### src/rtl/momentum_signal_engine.sv
// ============================================================================
// momentum_signal_engine
// ----------------------------------------------------------------------------
// Purpose
//   Multi-stock momentum trade-signal generator. Each stock has its own
//   running average, position state machine (FLAT / LONG / COOL), entry price
//   and post-exit cooldown counter. Every accepted price sample yields exactly
//   one registered decision (buy, sell or hold). The block sits between the
//   price-feed decoder and the order manager.
//
// Ports
//   clk             in   1            clock, all logic on the rising edge
//   rst             in   1            synchronous, active-high reset
//   in_valid_i      in   1            sample valid
//   in_ready_o      out  1            !out_valid_o || out_ready_i
//   in_price_i      in   PRICE_W      sample price (unsigned)
//   in_stock_id_i   in   ID_W         sample stock index
//   out_valid_o     out  1            decision valid, held until out_ready_i
//   out_ready_i     in   1            downstream accepts the decision
//   out_buy_o       out  1            buy decision
//   out_sell_o      out  1            sell decision (never with buy)
//   out_stock_id_o  out  ID_W         echo of the sample stock index
//   out_price_o     out  PRICE_W      echo of the sample price
//   position_o      out  NUM_STOCKS   bit i set while stock i is LONG
//
// Configuration
//   STOP_LOSS_EN    when defined, a LONG stock also sells once the price has
//                   fallen STOP_LOSS or more below its entry price.
// ============================================================================
module momentum_signal_engine #(
    parameter int PRICE_W     = 14,
    parameter int NUM_STOCKS  = 4,
    parameter int ID_W        = (NUM_STOCKS > 1) ? $clog2(NUM_STOCKS) : 1,
    parameter int EMA_SHIFT   = 1,
    parameter int ENTRY_BAND  = 10,
    parameter int TAKE_PROFIT = 50,
    parameter int COOLDOWN    = 2,
    parameter int STOP_LOSS   = 5
) (
    input  logic                  clk,
    input  logic                  rst,
    input  logic                  in_valid_i,
    output logic                  in_ready_o,
    input  logic [PRICE_W-1:0]    in_price_i,
    input  logic [ID_W-1:0]       in_stock_id_i,
    output logic                  out_valid_o,
    input  logic                  out_ready_i,
    output logic                  out_buy_o,
    output logic                  out_sell_o,
    output logic [ID_W-1:0]       out_stock_id_o,
    output logic [PRICE_W-1:0]    out_price_o,
    output logic [NUM_STOCKS-1:0] position_o
);

    // Comparisons run two bits wider than a price so that avg+band and
    // entry+take-profit cannot wrap, and avg-band can go negative.
    localparam int EXT_W = PRICE_W + 2;
    localparam int CNT_W = (COOLDOWN < 1) ? 1 : $clog2(COOLDOWN + 1);

    localparam logic signed [EXT_W-1:0] BAND_X  = EXT_W'(ENTRY_BAND);
    localparam logic signed [EXT_W-1:0] TP_X    = EXT_W'(TAKE_PROFIT);
    localparam logic signed [EXT_W-1:0] PMAX_X  = EXT_W'((2 ** PRICE_W) - 1);
    localparam logic [CNT_W-1:0]        COOL_INIT = CNT_W'(COOLDOWN);
    localparam int unsigned             NUM_STOCKS_U = NUM_STOCKS;

    // Elaboration-time sanity checks on the configuration.
    if (NUM_STOCKS < 1 || NUM_STOCKS > 256) begin : gBadNumStocks
        $error("momentum_signal_engine: NUM_STOCKS must be 1..256");
    end
    if (STOP_LOSS < 0 || COOLDOWN < 0 || ENTRY_BAND < 0 || TAKE_PROFIT < 0) begin : gBadThresholds
        $error("momentum_signal_engine: thresholds must be non-negative");
    end

    typedef enum logic [1:0] {
        ST_FLAT = 2'd0,
        ST_LONG = 2'd1,
        ST_COOL = 2'd2
    } state_t;

    // Per-stock state
    state_t             stateMem_q [NUM_STOCKS];
    logic [PRICE_W-1:0] avgMem_q   [NUM_STOCKS];
    logic [PRICE_W-1:0] entryMem_q [NUM_STOCKS];
    logic [CNT_W-1:0]   coolMem_q  [NUM_STOCKS];
    logic [NUM_STOCKS-1:0] seeded_q;

    // Registered output stage
    logic               outValid_q;
    logic               outBuy_q;
    logic               outSell_q;
    logic [ID_W-1:0]    outStockId_q;
    logic [PRICE_W-1:0] outPrice_q;

    // Selected-stock view and next values
    logic               accept;
    logic               idValid;
    state_t             stateSel;
    logic [PRICE_W-1:0] avgSel;
    logic [PRICE_W-1:0] entrySel;
    logic [CNT_W-1:0]   coolSel;
    logic               seededSel;

    logic signed [EXT_W-1:0] priceX;
    logic signed [EXT_W-1:0] avgX;
    logic signed [EXT_W-1:0] entryX;
    logic signed [EXT_W-1:0] avgPlusBandX;
    logic signed [EXT_W-1:0] avgMinusBandX;
    logic signed [EXT_W-1:0] entryPlusTpX;
    logic signed [PRICE_W:0] diffX;
    logic signed [PRICE_W:0] stepX;
    logic signed [EXT_W-1:0] newAvgX;
    logic [PRICE_W-1:0]      newAvg;
    logic                    exitHit;
    logic                    slHit;

    state_t             state_d;
    logic [PRICE_W-1:0] avg_d;
    logic [PRICE_W-1:0] entry_d;
    logic [CNT_W-1:0]   cool_d;
    logic               seeded_d;
    logic               buy_d;
    logic               sell_d;

    assign in_ready_o = !outValid_q || out_ready_i;
    assign accept     = in_valid_i && in_ready_o;
    assign idValid    = (32'(in_stock_id_i) < NUM_STOCKS_U);

    // Read out the addressed stock's state; an out-of-range id sees a neutral
    // view and never writes anything back.
    always_comb begin
        stateSel  = ST_FLAT;
        avgSel    = '0;
        entrySel  = '0;
        coolSel   = '0;
        seededSel = 1'b0;
        if (idValid) begin
            stateSel  = stateMem_q[in_stock_id_i];
            avgSel    = avgMem_q[in_stock_id_i];
            entrySel  = entryMem_q[in_stock_id_i];
            coolSel   = coolMem_q[in_stock_id_i];
            seededSel = seeded_q[in_stock_id_i];
        end
    end

    // Widened thresholds and the running-average step. The step is an
    // arithmetic shift of a signed difference, so the average moves toward
    // the price and stays in range; the clamp only guards the encoding.
    always_comb begin
        priceX        = signed'({2'b00, in_price_i});
        avgX          = signed'({2'b00, avgSel});
        entryX        = signed'({2'b00, entrySel});
        avgPlusBandX  = avgX + BAND_X;
        avgMinusBandX = avgX - BAND_X;
        entryPlusTpX  = entryX + TP_X;
        diffX         = signed'({1'b0, in_price_i}) - signed'({1'b0, avgSel});
        stepX         = diffX >>> EMA_SHIFT;
        newAvgX       = avgX + signed'({stepX[PRICE_W], stepX});
        if (newAvgX < 0) begin
            newAvg = '0;
        end else if (newAvgX > PMAX_X) begin
            newAvg = PMAX_X[PRICE_W-1:0];
        end else begin
            newAvg = newAvgX[PRICE_W-1:0];
        end
    end

`ifdef STOP_LOSS_EN
    localparam logic signed [EXT_W-1:0] SL_X = EXT_W'(STOP_LOSS);
    assign slHit = (priceX < entryX) && ((entryX - priceX) >= SL_X);
`else
    assign slHit = 1'b0;
`endif

    // Take-profit, momentum loss and (optionally) stop-loss share priority.
    // A negative avg-band makes the momentum exit unreachable by construction.
    assign exitHit = (priceX >= entryPlusTpX) || (priceX < avgMinusBandX) || slHit;

    // Decision and next state for the addressed stock, all from pre-update
    // values. The first sample of a stock only seeds its average.
    always_comb begin
        state_d  = stateSel;
        avg_d    = avgSel;
        entry_d  = entrySel;
        cool_d   = coolSel;
        seeded_d = seededSel;
        buy_d    = 1'b0;
        sell_d   = 1'b0;
        if (idValid) begin
            if (!seededSel) begin
                avg_d    = in_price_i;
                seeded_d = 1'b1;
            end else begin
                avg_d = newAvg;
                case (stateSel)
                    ST_FLAT: begin
                        if (priceX > avgPlusBandX) begin
                            buy_d   = 1'b1;
                            entry_d = in_price_i;
                            state_d = ST_LONG;
                        end
                    end
                    ST_LONG: begin
                        if (exitHit) begin
                            sell_d = 1'b1;
                            if (COOLDOWN == 0) begin
                                state_d = ST_FLAT;
                            end else begin
                                state_d = ST_COOL;
                                cool_d  = COOL_INIT;
                            end
                        end
                    end
                    ST_COOL: begin
                        // The sample that drains the counter is still ignored.
                        if (coolSel <= CNT_W'(1)) begin
                            cool_d  = '0;
                            state_d = ST_FLAT;
                        end else begin
                            cool_d = coolSel - CNT_W'(1);
                        end
                    end
                    default: begin
                        state_d = ST_FLAT;
                    end
                endcase
            end
        end
    end

    // Single state-holding process: per-stock memories and the 1-deep output
    // register. A new accept overwrites the output in the same cycle the old
    // one is taken; otherwise the output is held until out_ready_i.
    always_ff @(posedge clk) begin
        if (rst) begin
            outValid_q   <= 1'b0;
            outBuy_q     <= 1'b0;
            outSell_q    <= 1'b0;
            outStockId_q <= '0;
            outPrice_q   <= '0;
            seeded_q     <= '0;
            for (int i = 0; i < NUM_STOCKS; i++) begin
                stateMem_q[i] <= ST_FLAT;
                avgMem_q[i]   <= '0;
                entryMem_q[i] <= '0;
                coolMem_q[i]  <= '0;
            end
        end else begin
            if (accept) begin
                outValid_q   <= 1'b1;
                outBuy_q     <= buy_d;
                outSell_q    <= sell_d;
                outStockId_q <= in_stock_id_i;
                outPrice_q   <= in_price_i;
                if (idValid) begin
                    stateMem_q[in_stock_id_i] <= state_d;
                    avgMem_q[in_stock_id_i]   <= avg_d;
                    entryMem_q[in_stock_id_i] <= entry_d;
                    coolMem_q[in_stock_id_i]  <= cool_d;
                    seeded_q[in_stock_id_i]   <= seeded_d;
                end
            end else if (out_ready_i) begin
                outValid_q <= 1'b0;
            end
        end
    end

    // Position vector follows the LONG state of every stock.
    always_comb begin
        position_o = '0;
        for (int i = 0; i < NUM_STOCKS; i++) begin
            position_o[i] = (stateMem_q[i] == ST_LONG);
        end
    end

    assign out_valid_o    = outValid_q;
    assign out_buy_o      = outBuy_q;
    assign out_sell_o     = outSell_q;
    assign out_stock_id_o = outStockId_q;
    assign out_price_o    = outPrice_q;

endmodule

### config.mk
export PLATFORM = asap7
export DESIGN_NAME = momentum_signal_engine
export DESIGN_NICKNAME = d
export VERILOG_FILES = /design/src/rtl/momentum_signal_engine.sv
export SDC_FILE = /design/constraint.sdc
export NUM_CORES = 1
export LEC_CHECK = 0
export BUFFER_PORTS_ARGS = -buffer_cell BUFx2_ASAP7_75t_R
export CAP_MARGIN = 20
export CORE_ASPECT_RATIO = 0.5
export CORE_MARGIN = 2
export CORE_UTILIZATION = 69
export CORNER = WC
export CTS_BUF_LIST = BUFx4_ASAP7_75t_R
export DETAILED_ROUTE_END_ITERATION = 10
export HOLD_SLACK_MARGIN = 6.0
export PLACE_DENSITY = 0.88
export SYNTH_ARGS = -nofsm -noshare
export SYNTH_HDL_FRONTEND = slang
export SYNTH_SLANG_ARGS = --single-unit
### constraint.sdc
# times in ps, capacitances in fF
create_clock -name clk -period 1510 [get_ports clk]
set_clock_uncertainty 5 [all_clocks]
set_input_delay 75.5 -clock clk [delete_from_list [all_inputs] [get_ports clk]]
set_output_delay 75.5 -clock clk [all_outputs]
set_load 3 [all_outputs]
======== Yosys cells after proc, flatten, opt, wreduce, memory -nomap -nowiden ========
Memories as Yosys holds them, arrays and structs flattened.
Cells that the tools add are included.
storage, ports and cells
  memory bits (writable) .................. 128
  memories kept ........................... 4
  bits of input ports ..................... 20
  flip-flop bits (word level) ............. 23
  word-level logic and storage cells ...... 86
  output and inout bits ................... 24
memory list
  name        words  bits a word  read ports  clocked after memory_dff  wr ports  line  text
  avgMem_q    4      14           1           0                         4         82    logic [PRICE_W-1:0] avgMem_q [NUM_STOCKS];
  entryMem_q  4      14           1           0                         4         83    logic [PRICE_W-1:0] entryMem_q [NUM_STOCKS];
  coolMem_q   4      2            1           0                         4         84    logic [CNT_W-1:0] coolMem_q [NUM_STOCKS];
  stateMem_q  4      2            5           0                         4         81    state_t stateMem_q [NUM_STOCKS];
cells by class
  add/subtract/negate cells ............... 6
  magnitude comparators ................... 8
  mux-type cells .......................... 44
  reductions and logical operators ........ 11
  eq/ne operators ......................... 6
  bitwise operators ....................... 1
operators with widths
  kind                   number
  $mux 14                8
  $reduce_or 14->1       2
  $mux 2                 13
  $mux 1                 19
  $add 15x14->16         1
  $gt 16x15->1 const B   1
  $lt 16x1->1 const B    1
  $add 14x4->15 const B  1
  $add 14x6->15 const B  1
  $ge 14x15->1           1
  $gt 14x15->1           1
  $lt 15x15->1           1
  $sub 14x14->15         1
  $sub 14x4->15 const B  1
  $eq 2x1->1 const B     5
  $pmux 2 s3             1
  $or 4x4->4             1
  $pmux 2 s2             1
  $reduce_or 2->1        2
  $lt 2x3->1 const B     1
  $bmux 1 s2             1
  $demux 1 s2            1
  $eq 2x2->1 const B     1
  $ge 2x1->1 const B     1
  other kinds (7)        9

======== Depth between registers and ports, before layout ========
Gate-level depths: netlist of run 1.
  word-level depth ........................ 8
  gate-level depth with buffers ........... 22
  gate-level depth less buffers ........... 20

======== Worst setup path before layout of run 1 ========
OpenSTA, ideal clock, no wires.
  path type ............................... input-to-reg
  start point ............................. in in_stock_id_i[1]
  end point ............................... mem avgMem_q[0][10]
  cell stages on the path ................. 22
  data required time ...................... 1476.6 ps
  library setup time ...................... 28.4 ps
  arrival time ............................ 967.8 ps
  path slack .............................. 508.8 ps
  path buffers ............................ 2
  cell sequence ........................... BUFx4f -> INVx2 -> BUFx4f -> AO211x2 -> AND2x4 -> INVx1 -> FAx1 -> INVx1 -> NOR2x1 -> FAx1 -> INVx1 -> OR3x1 -> AOI211x1 -> OR3x1 -> OA31x2 -> OR3x1 -> AO221x1 -> AND2x2 -> OA21x2 -> XOR2x2 -> AO21x1 -> OA21x2
RTL lines
  what             line  text
  start, declared  45    input logic [ID_W-1:0] in_stock_id_i,
  end, declared    82

==> results.md, run 1 <==
Outcome:
- The flow ran to the end, and the final reports show no timing, DRC or antenna violations.

Worst setup path:
- At the worst endpoint, the arrival time is roughly 1200 ps.
- In this run the worst path has a maximum fanout of between 60 and 70.
- The worst register-to-register path has a depth of 20.
- Across all register-to-register paths, the minimum setup slack is 463 ps.
- The startpoint of the most critical register-to-register path is avgMem_q[1][1].
- The startpoint type of the worst setup path is an input pin.
- STA classifies the critical path endpoint as a flop.
- The end of the worst register-to-register path is avgMem_q[2][10].
- The critical setup path kind is input pin to flop.
- The launching instance or port of the critical path is in_stock_id_i[0].
- At the worst endpoint, the required time is 1594 ps.

Route:
- The number of search-and-repair iterations in the first detailed-routing pass is 4.
- After detailed routing, the average wire length per cell comes to 2.63 um.
- The post-route DRC violation count is 0.
- Once detail routing completed, the nets flagged for antenna violations numbered 0.
- The total via count after detailed routing is 12,400.
- The routed wire length is 3670 um.
- The mean number of vias per cell is 8.86.
- In this run, the number of DRC markers left after iteration 0 of detailed routing was approximately 360.

Clock tree:
- The quantity of gates resized following cts is 0.
- TritonCTS built the clock tree.
- The root buffer cell is BUFx4_ASAP7_75t_R.
- The clock passes through at most 2 buffers.
- For this design, the sink count on the clock tree is 151.
- The TritonCTS buffer count is 17.
- The clock network latency to the later pin of the worst-skew pair is 117 ps.
- The number of levels the H-tree was split into is 4.
- The clock-pin slew on the worst setup and hold paths is 40 ps.

Logic synthesis:
- The number of nets in the synthesized netlist is 1,369.
- The distinct cell type count of the synthesized netlist is 44.
- Among all flip-flop cells after synthesis, the most frequent one is DFFHQNx1_ASAP7_75t_R.
- The count of mapped cells out of synthesis is 1,345.
- The cell area that synthesis handed to floorplanning was between 150 and 200 um^2.
- The per-instance average area after synthesis is 0.122 um^2.
- The sequential share of the synthesized area is 0.268.
- The count of synthesis-stage warnings from yosys is 1.
- The async set-reset flop share out of synthesis is 0.
- The flop and latch count out of synthesis is roughly 150.

Floorplan:
- Row generation in the floorplan step produced 39 rows.
- The starting density of the core is 0.718.
- The boundary pin count is 44.
- The die outline width is 25.8 um.
- The area of the core is between 200 and 250 um^2.
- The die covers 385 um^2.
- Measured along the y axis, the die boundary spans between 10 and 15 um.

Power:
- Summed over all nets, the switching power comes to 0.0000924 W.
- Of the total power, combinational logic draws 0.406.
- The portion of total power attributed to the clock network is 0.207.
- The share of total power consumed by net switching is 0.347.
- Internal power comes to between 0.00015 and 0.0002 W.
- The worst supply voltage drop on vdd is 0.797 mV.
- Power spread over the standard cell area amounts to 1610 nW/um^2.
- For this design the static power due to leakage is about 2000 nW.
- The share of total power dissipated in sequential elements is 0.387.

Layout:
- The repair_antennas step left the layout with diodes totalling 0.
- In the final layout, flip-flops and latches occupy 44.0 um^2.
- In the final design database the tool counted 1,329 nets.
- Of the cells placed in the final design, the portion with a size suffix greater than 1 is 0.392.
- The fraction of the core area covered by cells at the end of the flow is 0.723.
- The area added between synthesis and finish is 0.700%.
- The count of cells in the finished layout, fillers not included, comes to 1,395.
- The multi-input combinational cells in the finished layout cover a total of 107 um^2.
- The number of fillers in the final layout is 1,151.

Placed design:
- The placed instance count is 1,362.
- The global placement routability congestion is between 0.6 and 0.7.
- Timing analysis after detailed placement gives a worst setup slack of between 200 and 300 ps.
- Once detailed placement completed, the half-perimeter wirelength came to 2620 um.
- Port buffering added 43 buffers.

Min path:
- In this run the most critical hold path is launched from out_ready_i.
- For hold timing, the worst endpoint is out_valid_o.
- The min-delay analysis places its worst path in the category input pin to flop.
- Along the worst hold path, the cell count comes to 4.

GRT:
- The total congestion overflow is 0.
- The via count of the first global-routing pass is 11,000.
- The first global-routing pass estimated around 5700 um of wire.
- The global routing usage summed across all routing layers is 0.113.
- The maximum number of pins on one net before global-route repair is 63.

Timing:
- The worst pin sits at a relative slew slack of 0.143.
- The count of pins over their slew limit was 0.
- Setup repair after global routing left no endpoint under its margin.
- For this run, the top clock speed supported by timing is ~900 MHz.
- Across all setup checks in the final design, the least slack found is 384 ps.
- The final setup TNS is 0 ps.
- The minimum clock period is 1126 ps.
- In the finished design, the share of the clock period the worst path needs comes to 0.745.
- For the pin with the worst max-slew slack, the measured transition is 274 ps.
- The final number of hold-violating endpoints is 0.
- The final count of negative-setup-slack endpoints is 0.

Run:
- The max-capacitance violation count is 0.
-- per-stage QoR --
stage               hold slack (ps)  instance area (um^2)  power, W
floorplan                      69.0                   164  0.000203
global placement               71.9                   162  0.000212
detailed placement             75.2                   162  0.000213
CTS                            21.6                   166  0.000265
global route                   16.4                   166  0.000273
finish                         24.0                   166  0.000267
-- per-layer routing --
| metal | track usage | routed length [um] | vias up |
|---|---|---|---|
| M7 | 0 | 0 | - |
| M6 | 0 | 0 | 0 |
| M5 | 0.0171 | 60 | 0 |
| M4 | 0.0381 | 613 | 87 |
| M3 | 0.226 | 1770 | 1017 |
| M2 | 0.265 | 1240 | 6688 |
| M1 | - | - | 4574 |
-- power by group through the flow --
stage	registers, W	logic (W)	clock network, W
finish	0.000103	0.000108	0.0000551
global route	0.000103	0.000112	0.0000578
CTS	0.000103	0.000107	0.0000550
detailed placement	0.000107	0.000106	0
global placement	0.000107	0.000105	0
floorplan	0.000107	0.0000965	0
-- layout make-up --
cell class / instances / area share
Inverter: 114 / 0.0304
Timing Repair Buffer: 58 / 0.0262
Tap cell: 78 / 0.0137
Clock buffer: 19 / 0.0117
Clock inverter: 12 / 0.00837
Sequential cell: 151 / 0.266
Multi-Input combinational cell: 963 / 0.644
-- state kept, by name, summed over array words and instances, names as in the netlist --
signal	count
out_stock_id_o	2
seeded_q	4
coolMem_q	8
avgMem_q	56
out_sell_o	1
stateMem_q	8
out_buy_o	1
entryMem_q	56
out_valid_o	1
out_price_o	14
-- cell families after synthesis --
kind of cell | after synthesis | synth area share
buf+inv | 231 | 0.0841
fa+ha+maj | 27 | 0.0233
flops | 151 | 0.268
compound gates | 488 | 0.344
simple gates | 372 | 0.207
xor+xnor | 76 | 0.0741
-- synthesized netlist by cell type, types with 4 or more instances --
cell type             count  area share
XOR2x2_ASAP7_75t_R        8      0.0078
OA211x2_ASAP7_75t_R      74       0.052
OR4x1_ASAP7_75t_R        12      0.0074
AND4x1_ASAP7_75t_R       10      0.0062
INVx1_ASAP7_75t_R       112       0.030
OAI21x1_ASAP7_75t_R      72       0.051
OA31x2_ASAP7_75t_R        6      0.0080
OAI22x1_ASAP7_75t_R       7      0.0062
AOI21x1_ASAP7_75t_R      16       0.011
NOR2x1_ASAP7_75t_R       69       0.037
BUFx3_ASAP7_75t_R         8      0.0043
XNOR2x2_ASAP7_75t_R      68       0.066
AO21x1_ASAP7_75t_R      119       0.063
NAND2x1_ASAP7_75t_R      96       0.051
OA22x2_ASAP7_75t_R        4      0.0035
OR5x1_ASAP7_75t_R         7      0.0050
AOI22x1_ASAP7_75t_R       5      0.0044
OR2x2_ASAP7_75t_R        37       0.020
MAJx2_ASAP7_75t_R        23       0.018
OR3x1_ASAP7_75t_R        53       0.028
AO221x1_ASAP7_75t_R      12       0.011
AND2x2_ASAP7_75t_R       49       0.026
NAND3x1_ASAP7_75t_R       5      0.0049
OA21x2_ASAP7_75t_R      125       0.078
AO211x2_ASAP7_75t_R      15       0.021
BUFx2_ASAP7_75t_R       106       0.047
AO31x2_ASAP7_75t_R        4      0.0057
AND3x1_ASAP7_75t_R       28       0.015
DFFHQNx1_ASAP7_75t_R    151        0.27
FAx1_ASAP7_75t_R          4      0.0050
AO22x1_ASAP7_75t_R        6      0.0048
AOI211x1_ASAP7_75t_R     11       0.012
-- layout by cell type, fill, tap and decap left out, drive strengths merged, types with 5 or more instances in the layout --
| cell | n |
|---|---|
| AND2 | 51 |
| AND3 | 28 |
| AND4 | 10 |
| AO21 | 120 |
| AO211 | 15 |
| AO22 | 6 |
| AO221 | 12 |
| AOI21 | 16 |
| AOI211 | 11 |
| AOI22 | 5 |
| BUF | 77 |
| DFFHQN | 151 |
| INV | 124 |
| MAJ | 23 |
| NAND2 | 96 |
| NAND3 | 6 |
| NOR2 | 69 |
| OA21 | 125 |
| OA211 | 74 |
| OA31 | 6 |
| OAI21 | 72 |
| OAI22 | 7 |
| OR2 | 37 |
| OR3 | 53 |
| OR4 | 12 |
| OR5 | 7 |
| XNOR2 | 68 |
| XOR2 | 8 |
-- worst max-delay path, stage by stage --
cell	delay [ps]
BUFx4_ASAP7_75t_R	87
BUFx3_ASAP7_75t_R	147
AND2x2_ASAP7_75t_R	70
AO211x2_ASAP7_75t_R	56
AND2x2_ASAP7_75t_R	58
XNOR2x2_ASAP7_75t_R	68
XNOR2x2_ASAP7_75t_R	51
FAx1_ASAP7_75t_R	58
INVx1_ASAP7_75t_R	27
OR3x1_ASAP7_75t_R	30
AOI211x1_ASAP7_75t_R	15
OR3x1_ASAP7_75t_R	51
OA31x2_ASAP7_75t_R	42
OR3x1_ASAP7_75t_R	54
AO221x1_ASAP7_75t_R	64
AND2x2_ASAP7_75t_R	41
OA21x2_ASAP7_75t_R	38
XOR2x2_ASAP7_75t_R	48
AO21x1_ASAP7_75t_R	40
OA21x2_ASAP7_75t_R	39
-- how the worst max path moves through the flow --
stage,cells past startpoint,end
detailed placement,21,avgMem_q[2][10]
global placement,20,avgMem_q[1][10]
global route,21,avgMem_q[1][10]
finish,20,avgMem_q[2][10]
floorplan,22,avgMem_q[0][10]
CTS,21,avgMem_q[2][10]
-- timing repair --
action	in CTS	in global routing
hold buffers	2	0
endpoints found under the hold margin	1	0
setup buffers	0	0
(Power assumes the default switching activity.)
==> inputs of run 2 (changes only) <==
--- a/config.mk
+++ b/config.mk
@@ -9,12 +9,12 @@
 export CAP_MARGIN = 20
 export CORE_ASPECT_RATIO = 0.5
 export CORE_MARGIN = 2
-export CORE_UTILIZATION = 69
+export CORE_UTILIZATION = 64
 export CORNER = WC
 export CTS_BUF_LIST = BUFx4_ASAP7_75t_R
 export DETAILED_ROUTE_END_ITERATION = 10
 export HOLD_SLACK_MARGIN = 6.0
-export PLACE_DENSITY = 0.88
+export PLACE_DENSITY = 0.82
 export SYNTH_ARGS = -nofsm -noshare
 export SYNTH_HDL_FRONTEND = slang
 export SYNTH_SLANG_ARGS = --single-unit
==> constraint.sdc (replaced) <==
# times in ps, capacitances in fF
create_clock -name clk -period 1140 [get_ports clk]
set_clock_uncertainty 5 [all_clocks]
set_input_delay 57 -clock clk [delete_from_list [all_inputs] [get_ports clk]]
set_output_delay 57 -clock clk [all_outputs]
set_load 3 [all_outputs]
==> results.md, run 2 (synthesis results as in run 1) <==
Worst setup path:
- The data arrival time of the critical path is 1098 ps (was 1209 ps).
- The data required time of the critical path is 1228 ps (was 1594 ps).
- The startpoint of the most critical register-to-register path is avgMem_q[3][0] (was avgMem_q[1][1]).
- The largest fanout of any net on the critical path is 4 (was 62).
- The critical setup path kind is flop to flop (was input pin to flop).
- The launching instance or port of the critical path is avgMem_q[3][0] (was in_stock_id_i[0]).
- The startpoint type of the worst setup path was a flop (was input pin).
- The kind of end point of the critical path is a flop (unchanged).

GRT:
- The first-pass GRT wire length is 5710 um (was 5730 um).
- The global routing usage summed across all routing layers is 0.109 (was 0.113).
- The total congestion overflow is 0 (unchanged).
- The via count of the first global-routing pass is 10,700 (was 11,000).
- The maximum number of pins on one net before global-route repair is 92 (was 63).

Route:
- The wire length per cell after detailed routing was 2.64 um (was 2.63 um).
- The number of nets with antenna violations after routing is 0 (unchanged).
- The number of search-and-repair iterations in the first detailed-routing pass is 4 (unchanged).
- The first-iteration detailed-routing DRC count was 291 (was 358).
- The mean number of vias per cell is 8.77 (was 8.86).
- The routed wire length was 3730 um (was 3670 um).
- The post-route DRC violation count is 0 (unchanged).
- The total via count after detailed routing is 12,400 (about the same).

Placed design:
- The placed instance count is 1,376 (was 1,362).
- The placed cell area came to 163 um^2 (was 162 um^2).
- The count of port buffers added during placement came to 43 (unchanged).
- The estimated wirelength of the detail-placed design came to 2650 um (was 2620 um).
- The global placement routability congestion is 0.598 (was 0.601).

Floorplan:
- The die outline width came to 26.7 um (was 25.8 um).
- The die outline height is 15.3 um (was 14.9 um).
- The starting density of the core is 0.658 (was 0.718).
- The area of the core is 250 um^2 (was 229 um^2).
- The overall die area came to 409 um^2 (was 385 um^2).
- The count of standard-cell rows came to 41 (was 39).
- The boundary pin count is 44 (unchanged).

Clock tree:
- The clock network latency to the later pin of the worst-skew pair was 115 ps (was 117 ps).
- The clock-pin slew on the worst setup and hold paths is 36 ps (was 40 ps).
- The deepest clock path buffer count is 2 (unchanged).
- The number of levels the H-tree was split into is 4 (unchanged).
- The TritonCTS buffer count is 17 (unchanged).
- The number of clock sinks is 151 (unchanged).
- The clock tree from TritonCTS was done (unchanged).
- The root buffer cell is BUFx4_ASAP7_75t_R (unchanged).

Min path:
- The path type of the worst min-delay path was input pin to flop (unchanged).
- The startpoint of the tightest hold check path is in_price_i[1] (was out_ready_i).

Run:
- The max-capacitance violation count was 0 (unchanged).

Layout:
- The share of post-route cells with drive strength above 1 came to 0.398 (was 0.392).
- The multi-input combinational cell area is 107 um^2 (unchanged).
- The number of antenna diodes was 0 (unchanged).
- The fraction of the core area covered by cells at the end of the flow came to 0.668 (was 0.723).
- The area occupied by registers is 44.0 um^2 (unchanged).
- The final standard cell area without fillers came to 167 um^2 (was 166 um^2).
- The leading cell type in the layout, fill and taps excluded was DFFHQNx1_ASAP7_75t_R (unchanged).
- The final cell count without fillers is 1,412 (was 1,395).
- The final layout net count was 1,341 (was 1,329).
- Most frequent cells in the layout: DFFHQNx1_ASAP7_75t_R, OA21x2_ASAP7_75t_R, AO21x1_ASAP7_75t_R, INVx1_ASAP7_75t_R, NAND2x1_ASAP7_75t_R (unchanged).
- The number of fillers in the final layout is 1,302 (was 1,151).
- The area added between synthesis and finish is 1.45% (was 0.700%).

Power:
- The worst supply voltage drop on vdd is 0.969 mV (was 0.797 mV).
- The power density normalized to cell area is 2140 nW/um^2 (was 1610 nW/um^2).
- The leakage power total is 1990 nW (was 1970 nW).

Timing:
- The final setup TNS came to 0 ps (unchanged).
- The tightest slew margin relative to the limit is 0.164 (was 0.143).
- The count of pins over their slew limit came to 0 (unchanged).
- RSZ-0062 raised after global routing: false (unchanged).
- The minimum clock period is 1010 ps.
- The final number of hold-violating endpoints came to 0 (unchanged).
- The fmax is 990 MHz.
- The final critical-path share of the clock period is 0.886.
- The final count of negative-setup-slack endpoints is 0 (unchanged).
- The transition time at the pin with the least slew margin was 268 ps (was 274 ps).

Outcome:
- Result of the run: finished clean (unchanged).
[run 2: cell count changes in the layout (fill, tap and decap cells not counted)]
cell / change
BUFx2_ASAP7_75t_R: +10
BUFx3_ASAP7_75t_R: +1
BUFx4_ASAP7_75t_R: +2
BUFx6f_ASAP7_75t_R: +1
INVx2_ASAP7_75t_R: -3
INVx3_ASAP7_75t_R: +2
INVx5_ASAP7_75t_R: +1
INVx6_ASAP7_75t_R: -1
[run 2: area by class of cell]
class                      count  area share
inverter                     114      0.0302
timing repair buffer          70      0.0317
clock buffer                  21      0.0128
sequential                   151       0.264
multi-input combinational    963       0.639
clock inverter                11     0.00804
tap                           82      0.0143
[run 2: timing repair]
item,CTS,global route
setup endpoints to repair,0,0
hold buffers,4,0
setup buffers,0,0
resized for setup,0,0
hold endpoints to repair,2,0
[run 2: power by group]
part	switching (W)	internal [W]	total, W
combinational	0.0000729	0.0000693	0.000144
clock	0.0000467	0.0000295	0.0000762
sequential	0.00000393	0.000132	0.000137
total	0.000123	0.000231	0.000356
[run 2: path summary, 6_finish.rpt]
check / end / slack [ps] / cells after the start
max: avgMem_q[2][10] / 130 / 20
min: entryMem_q[3][1] / 25 / 3
max reg2reg: avgMem_q[2][10] / 130 / 20
min reg2reg: avgMem_q[3][4] / 72 / 1
[run 2: through the flow]
step / power (W) / hold slack (ps) / worst slack, ps
after floorplan: 0.000268 / 59.5 / 157
after global placement: 0.000281 / 71.4 / 93.5
after detailed placement: 0.000283 / 72.0 / 74.9
after CTS: 0.000355 / 19.9 / 135
after global routing: 0.000365 / 18.5 / 102
final: 0.000356 / 25.5 / 130
[run 2: critical path: stages (launching register included)]
cell and delay [ps]:
DFFHQNx1_ASAP7_75t_R 91, AND2x2_ASAP7_75t_R 42, AO211x2_ASAP7_75t_R 38, AO21x1_ASAP7_75t_R 45, INVx1_ASAP7_75t_R 43, FAx1_ASAP7_75t_R 113
INVx1_ASAP7_75t_R 34, NOR2x1_ASAP7_75t_R 28, FAx1_ASAP7_75t_R 56, INVx1_ASAP7_75t_R 26, OR3x1_ASAP7_75t_R 29, AOI211x1_ASAP7_75t_R 15
OR3x1_ASAP7_75t_R 51, OA31x2_ASAP7_75t_R 42, OR3x1_ASAP7_75t_R 53, AO221x1_ASAP7_75t_R 62, AND2x2_ASAP7_75t_R 41, OA21x2_ASAP7_75t_R 37
XOR2x2_ASAP7_75t_R 49, AO21x1_ASAP7_75t_R 44, OA21x2_ASAP7_75t_R 41
[run 2: routing by layer]
| metal | routed length, um | up-vias | global-route usage |
|---|---|---|---|
| M7 | 0 | - | 0 |
| M1 | - | 4599 | - |
| M4 | 546 | 78 | 0.0258 |
| M6 | 0 | 0 | 0 |
| M3 | 1790 | 980 | 0.219 |
| M5 | 56 | 0 | 0.0177 |
| M2 | 1340 | 6721 | 0.264 |
==> inputs of run 3 (changes only) <==
--- a/config.mk
+++ b/config.mk
@@ -9,12 +9,12 @@
 export CAP_MARGIN = 20
 export CORE_ASPECT_RATIO = 0.5
 export CORE_MARGIN = 2
-export CORE_UTILIZATION = 64
+export CORE_UTILIZATION = 63
 export CORNER = WC
-export CTS_BUF_LIST = BUFx4_ASAP7_75t_R
+export CTS_BUF_LIST = BUFx16f_ASAP7_75t_R
 export DETAILED_ROUTE_END_ITERATION = 10
 export HOLD_SLACK_MARGIN = 6.0
-export PLACE_DENSITY = 0.82
+export PLACE_DENSITY = 0.81
 export SYNTH_ARGS = -nofsm -noshare
 export SYNTH_HDL_FRONTEND = slang
 export SYNTH_SLANG_ARGS = --single-unit
==> constraint.sdc (replaced) <==
# times in ps, capacitances in fF
create_clock -name clk -period 1140 [get_ports clk]
set_clock_uncertainty 5 [all_clocks]
set_input_delay 228 -clock clk [delete_from_list [all_inputs] [get_ports clk]]
set_output_delay 228 -clock clk [all_outputs]
set_load 3 [all_outputs]
==> results.md, run 3 (synthesis results as in run 1) <==
Outcome:
- Result of the run: finished clean (unchanged).

Floorplan:
- The die outline height was 15.4 um (was 15.3 um).
- The count of standard-cell rows is 41 (unchanged).
- The die outline width came to 26.8 um (was 26.7 um).
- The boundary pin count is 44 (unchanged).
- The area of the core is 252 um^2 (was 250 um^2).
- The overall die area is 414 um^2 (was 409 um^2).
- The starting density of the core was 0.652 (was 0.658).

Layout:
- The fraction of the core area covered by cells at the end of the flow is 0.685 (was 0.668).
- The number of antenna diodes is 0 (unchanged).
- The final cell count without fillers was 1,425 (was 1,412).
- The final standard cell area without fillers is 173 um^2 (was 167 um^2).
- The share of post-route cells with drive strength above 1 was 0.404 (was 0.398).
- Most frequent cells in the layout: DFFHQNx1_ASAP7_75t_R, OA21x2_ASAP7_75t_R, AO21x1_ASAP7_75t_R, INVx1_ASAP7_75t_R, NAND2x1_ASAP7_75t_R (unchanged).
- The final layout net count is 1,354 (was 1,341).
- The area added between synthesis and finish was 5.13% (was 1.45%).
- The leading cell type in the layout, fill and taps excluded was DFFHQNx1_ASAP7_75t_R (unchanged).

Clock tree:
- The TritonCTS buffer count is 17 (unchanged).
- The clock network latency to the later pin of the worst-skew pair was 86 ps (was 115 ps).
- The hold buffer count at CTS is 0 (was 4).
- The deepest clock path buffer count is 2 (unchanged).
- The number of setup buffers added after CTS is 0 (unchanged).
- The quantity of gates resized following cts was 0 (unchanged).
- The clock-pin slew on the worst setup and hold paths came to 18 ps (was 36 ps).
- The number of clock sinks was 151 (unchanged).
- The number of levels the H-tree was split into is 4 (unchanged).
- The root buffer cell was BUFx16f_ASAP7_75t_R (was BUFx4_ASAP7_75t_R).
- The clock tree from TritonCTS is done (unchanged).

GRT:
- The first-pass GRT wire length is 5690 um (was 5710 um).
- The via count of the first global-routing pass is 10,800 (was 10,700).
- The global routing usage summed across all routing layers is 0.105 (was 0.109).
- The total congestion overflow is 0 (unchanged).
- The maximum number of pins on one net before global-route repair is 64 (was 92).

Route:
- The number of search-and-repair iterations in the first detailed-routing pass was 4 (unchanged).
- The post-route DRC violation count is 0 (unchanged).
- The first-iteration detailed-routing DRC count is 339 (was 291).
- The number of nets with antenna violations after routing is 0 (unchanged).
- The routed wire length is 3740 um (was 3730 um).
- The mean number of vias per cell came to 8.74 (was 8.77).
- The total via count after detailed routing is 12,400 (about the same).
- The wire length per cell after detailed routing is 2.63 um (was 2.64 um).

Timing:
- The minimum clock period is 1062 ps (was 1010 ps).
- The least setup slack across all paths after layout was 78.0 ps (was 130 ps).
- RSZ-0062 raised after global routing: false (unchanged).
- The tightest slew margin relative to the limit came to 0.102 (was 0.164).
- The count of pins over their slew limit is 0 (unchanged).
- The final critical-path share of the clock period is 0.932 (was 0.886).
- The final setup TNS is 0 ps (unchanged).
- The transition time at the pin with the least slew margin is 287 ps (was 268 ps).
- The fmax is 942 MHz (was 990 MHz).
- The final count of negative-setup-slack endpoints is 0 (unchanged).
- The final number of hold-violating endpoints is 0 (unchanged).

Power:
- The leakage power total is 2120 nW (was 1990 nW).
- The design internal power was 0.000299 W (was 0.000231 W).
- The power density normalized to cell area was 2540 nW/um^2 (was 2140 nW/um^2).
- The portion of total power attributed to the clock network came to 0.354 (was 0.214).
- The power share of the sequential group is 0.315 (was 0.383).
- The share of total power consumed by net switching is 0.314 (was 0.346).
- The worst supply voltage drop on vdd is 1.33 mV (was 0.969 mV).
- The reported net switching power is 0.000138 W (was 0.000123 W).
- The combinational power share is 0.331 (was 0.403).

Placed design:
- The count of port buffers added during placement is 43 (unchanged).
- The placed cell area is 164 um^2 (was 163 um^2).
- The placed instance count is 1,393 (was 1,376).
- The worst setup timing slack at the placement stage was 10.7 ps (was 74.9 ps).
- The global placement routability congestion is 0.587 (was 0.598).
- The estimated wirelength of the detail-placed design is 2640 um (was 2650 um).

Worst setup path:
- The family with the most delay on the worst path is simple AND/OR/NAND/NOR gates (was compound AO/OA/AOI/OAI gates).
- The kind of end point of the critical path is a flop (unchanged).
- The slack of the worst reg-to-reg path is 202 ps (was 130 ps).
- The critical setup path kind is input pin to flop (was flop to flop).
- The largest fanout of any net on the critical path is 43 (was 4).
- The cell count along the critical path was 16 (was 20).
- The critical path buffer and inverter count came to 2 (was 3).
- The data arrival time of the critical path came to 1110 ps (was 1098 ps).
- CP cell instances: BUFx4 > BUFx3 > NAND2x1 > OA211x2 > NOR2x1 > XNOR2x2 > NOR2x1 > NAND3x2 > AO21x1 > AND4x1 > OR4x1 > OR3x1 > OA21x2 > OA211x2 > OR3x1 > NAND3x1 (was AND2x2 > AO211x2 > AO21x1 > INVx1 > FAx1 > INVx1 > NOR2x1 > FAx1 > INVx1 > OR3x1 > AOI211x1 > OR3x1 > OA31x2 > OR3x1 > AO221x1 > AND2x2 > OA21x2 > XOR2x2 > AO21x1 > OA21x2).
- The count of cells along the worst register-to-register path is 19 (was 20).
- The startpoint type of the worst setup path was an input pin (was flop).
- The data required time of the critical path is 1188 ps (was 1228 ps).
- The cell with the largest stage delay on the worst path is BUFx3_ASAP7_75t_R (was FAx1_ASAP7_75t_R).
- The peak per-stage delay on the critical path is 89 ps (was 113 ps).

Run:
- The max-capacitance violation count is 0 (unchanged).

Min path:
- The path type of the worst min-delay path is flop to flop (was input pin to flop).
- The worst hold path depth is 1 (was 3).
-- run 3: cell count changes in the layout (fill, tap and decap cells not counted), sizes merged --
cell / before / now
INV: 123 / 122
BUF: 91 / 102
CKINVDC: 2 / 5
-- run 3: routing by layer --
layer  vias up  routed length, um  global-route usage
M7           -                  0                   0
M6           0                  0                   0
M5           0                 69              0.0186
M4         104                557              0.0322
M3         941               1790               0.206
M2        6778               1330               0.254
M1        4625                  -                   -
-- run 3: layout make-up --
| class | instances | area (um^2) |
|---|---|---|
| sequential | 151 | 44.0 |
| fill | 1238 | 79.4 |
| inverter | 114 | 5.04 |
| clock inverter | 13 | 2.30 |
| multi-input combinational | 963 | 107 |
| clock buffer | 19 | 6.09 |
| tap | 82 | 2.39 |
| timing repair buffer | 83 | 6.40 |
-- run 3: power by group through the flow --
stage	Clock (W)	Sequential [W]	Combinational, W
2_1_floorplan	0	0.000141	0.000127
6_report	0.000155	0.000138	0.000145
4_1_cts	0.000156	0.000138	0.000143
5_1_grt	0.000160	0.000138	0.000150
3_3_place_gp	0	0.000141	0.000141
3_5_place_dp	0	0.000142	0.000143
-- run 3: worst reg2reg max path, stage delays in order, from the launching register on --
cell,delay (ps)
DFFHQNx1_ASAP7_75t_R,87
AND2x2_ASAP7_75t_R,44
AO211x2_ASAP7_75t_R,37
AO21x1_ASAP7_75t_R,35
INVx1_ASAP7_75t_R,29
FAx1_ASAP7_75t_R,97
INVx1_ASAP7_75t_R,27
NOR2x1_ASAP7_75t_R,25
FAx1_ASAP7_75t_R,34
BUFx2_ASAP7_75t_R,48
AND3x1_ASAP7_75t_R,26
OR3x1_ASAP7_75t_R,51
OA31x2_ASAP7_75t_R,44
OR3x1_ASAP7_75t_R,55
AO221x1_ASAP7_75t_R,61
AND2x2_ASAP7_75t_R,40
OA21x2_ASAP7_75t_R,39
XOR2x2_ASAP7_75t_R,49
AO21x1_ASAP7_75t_R,42
OA21x2_ASAP7_75t_R,41
-- run 3: final timing paths --
check | to | start
worst min-delay path | avgMem_q[3][4] | avgMem_q[3][4]
worst min register to register | avgMem_q[3][4] | avgMem_q[3][4]
worst max-delay path | avgMem_q[1][13] | in_stock_id_i[0]
worst max register to register | avgMem_q[2][10] | avgMem_q[1][0]
-- run 3: stage by stage --
step | power, W | hold slack [ps]
final | 0.000439 | 73.2
after global routing | 0.000449 | 75.4
after CTS | 0.000437 | 72.2
after detailed placement | 0.000284 | 72.2
after global placement | 0.000283 | 71.2
after floorplan | 0.000268 | 69.0
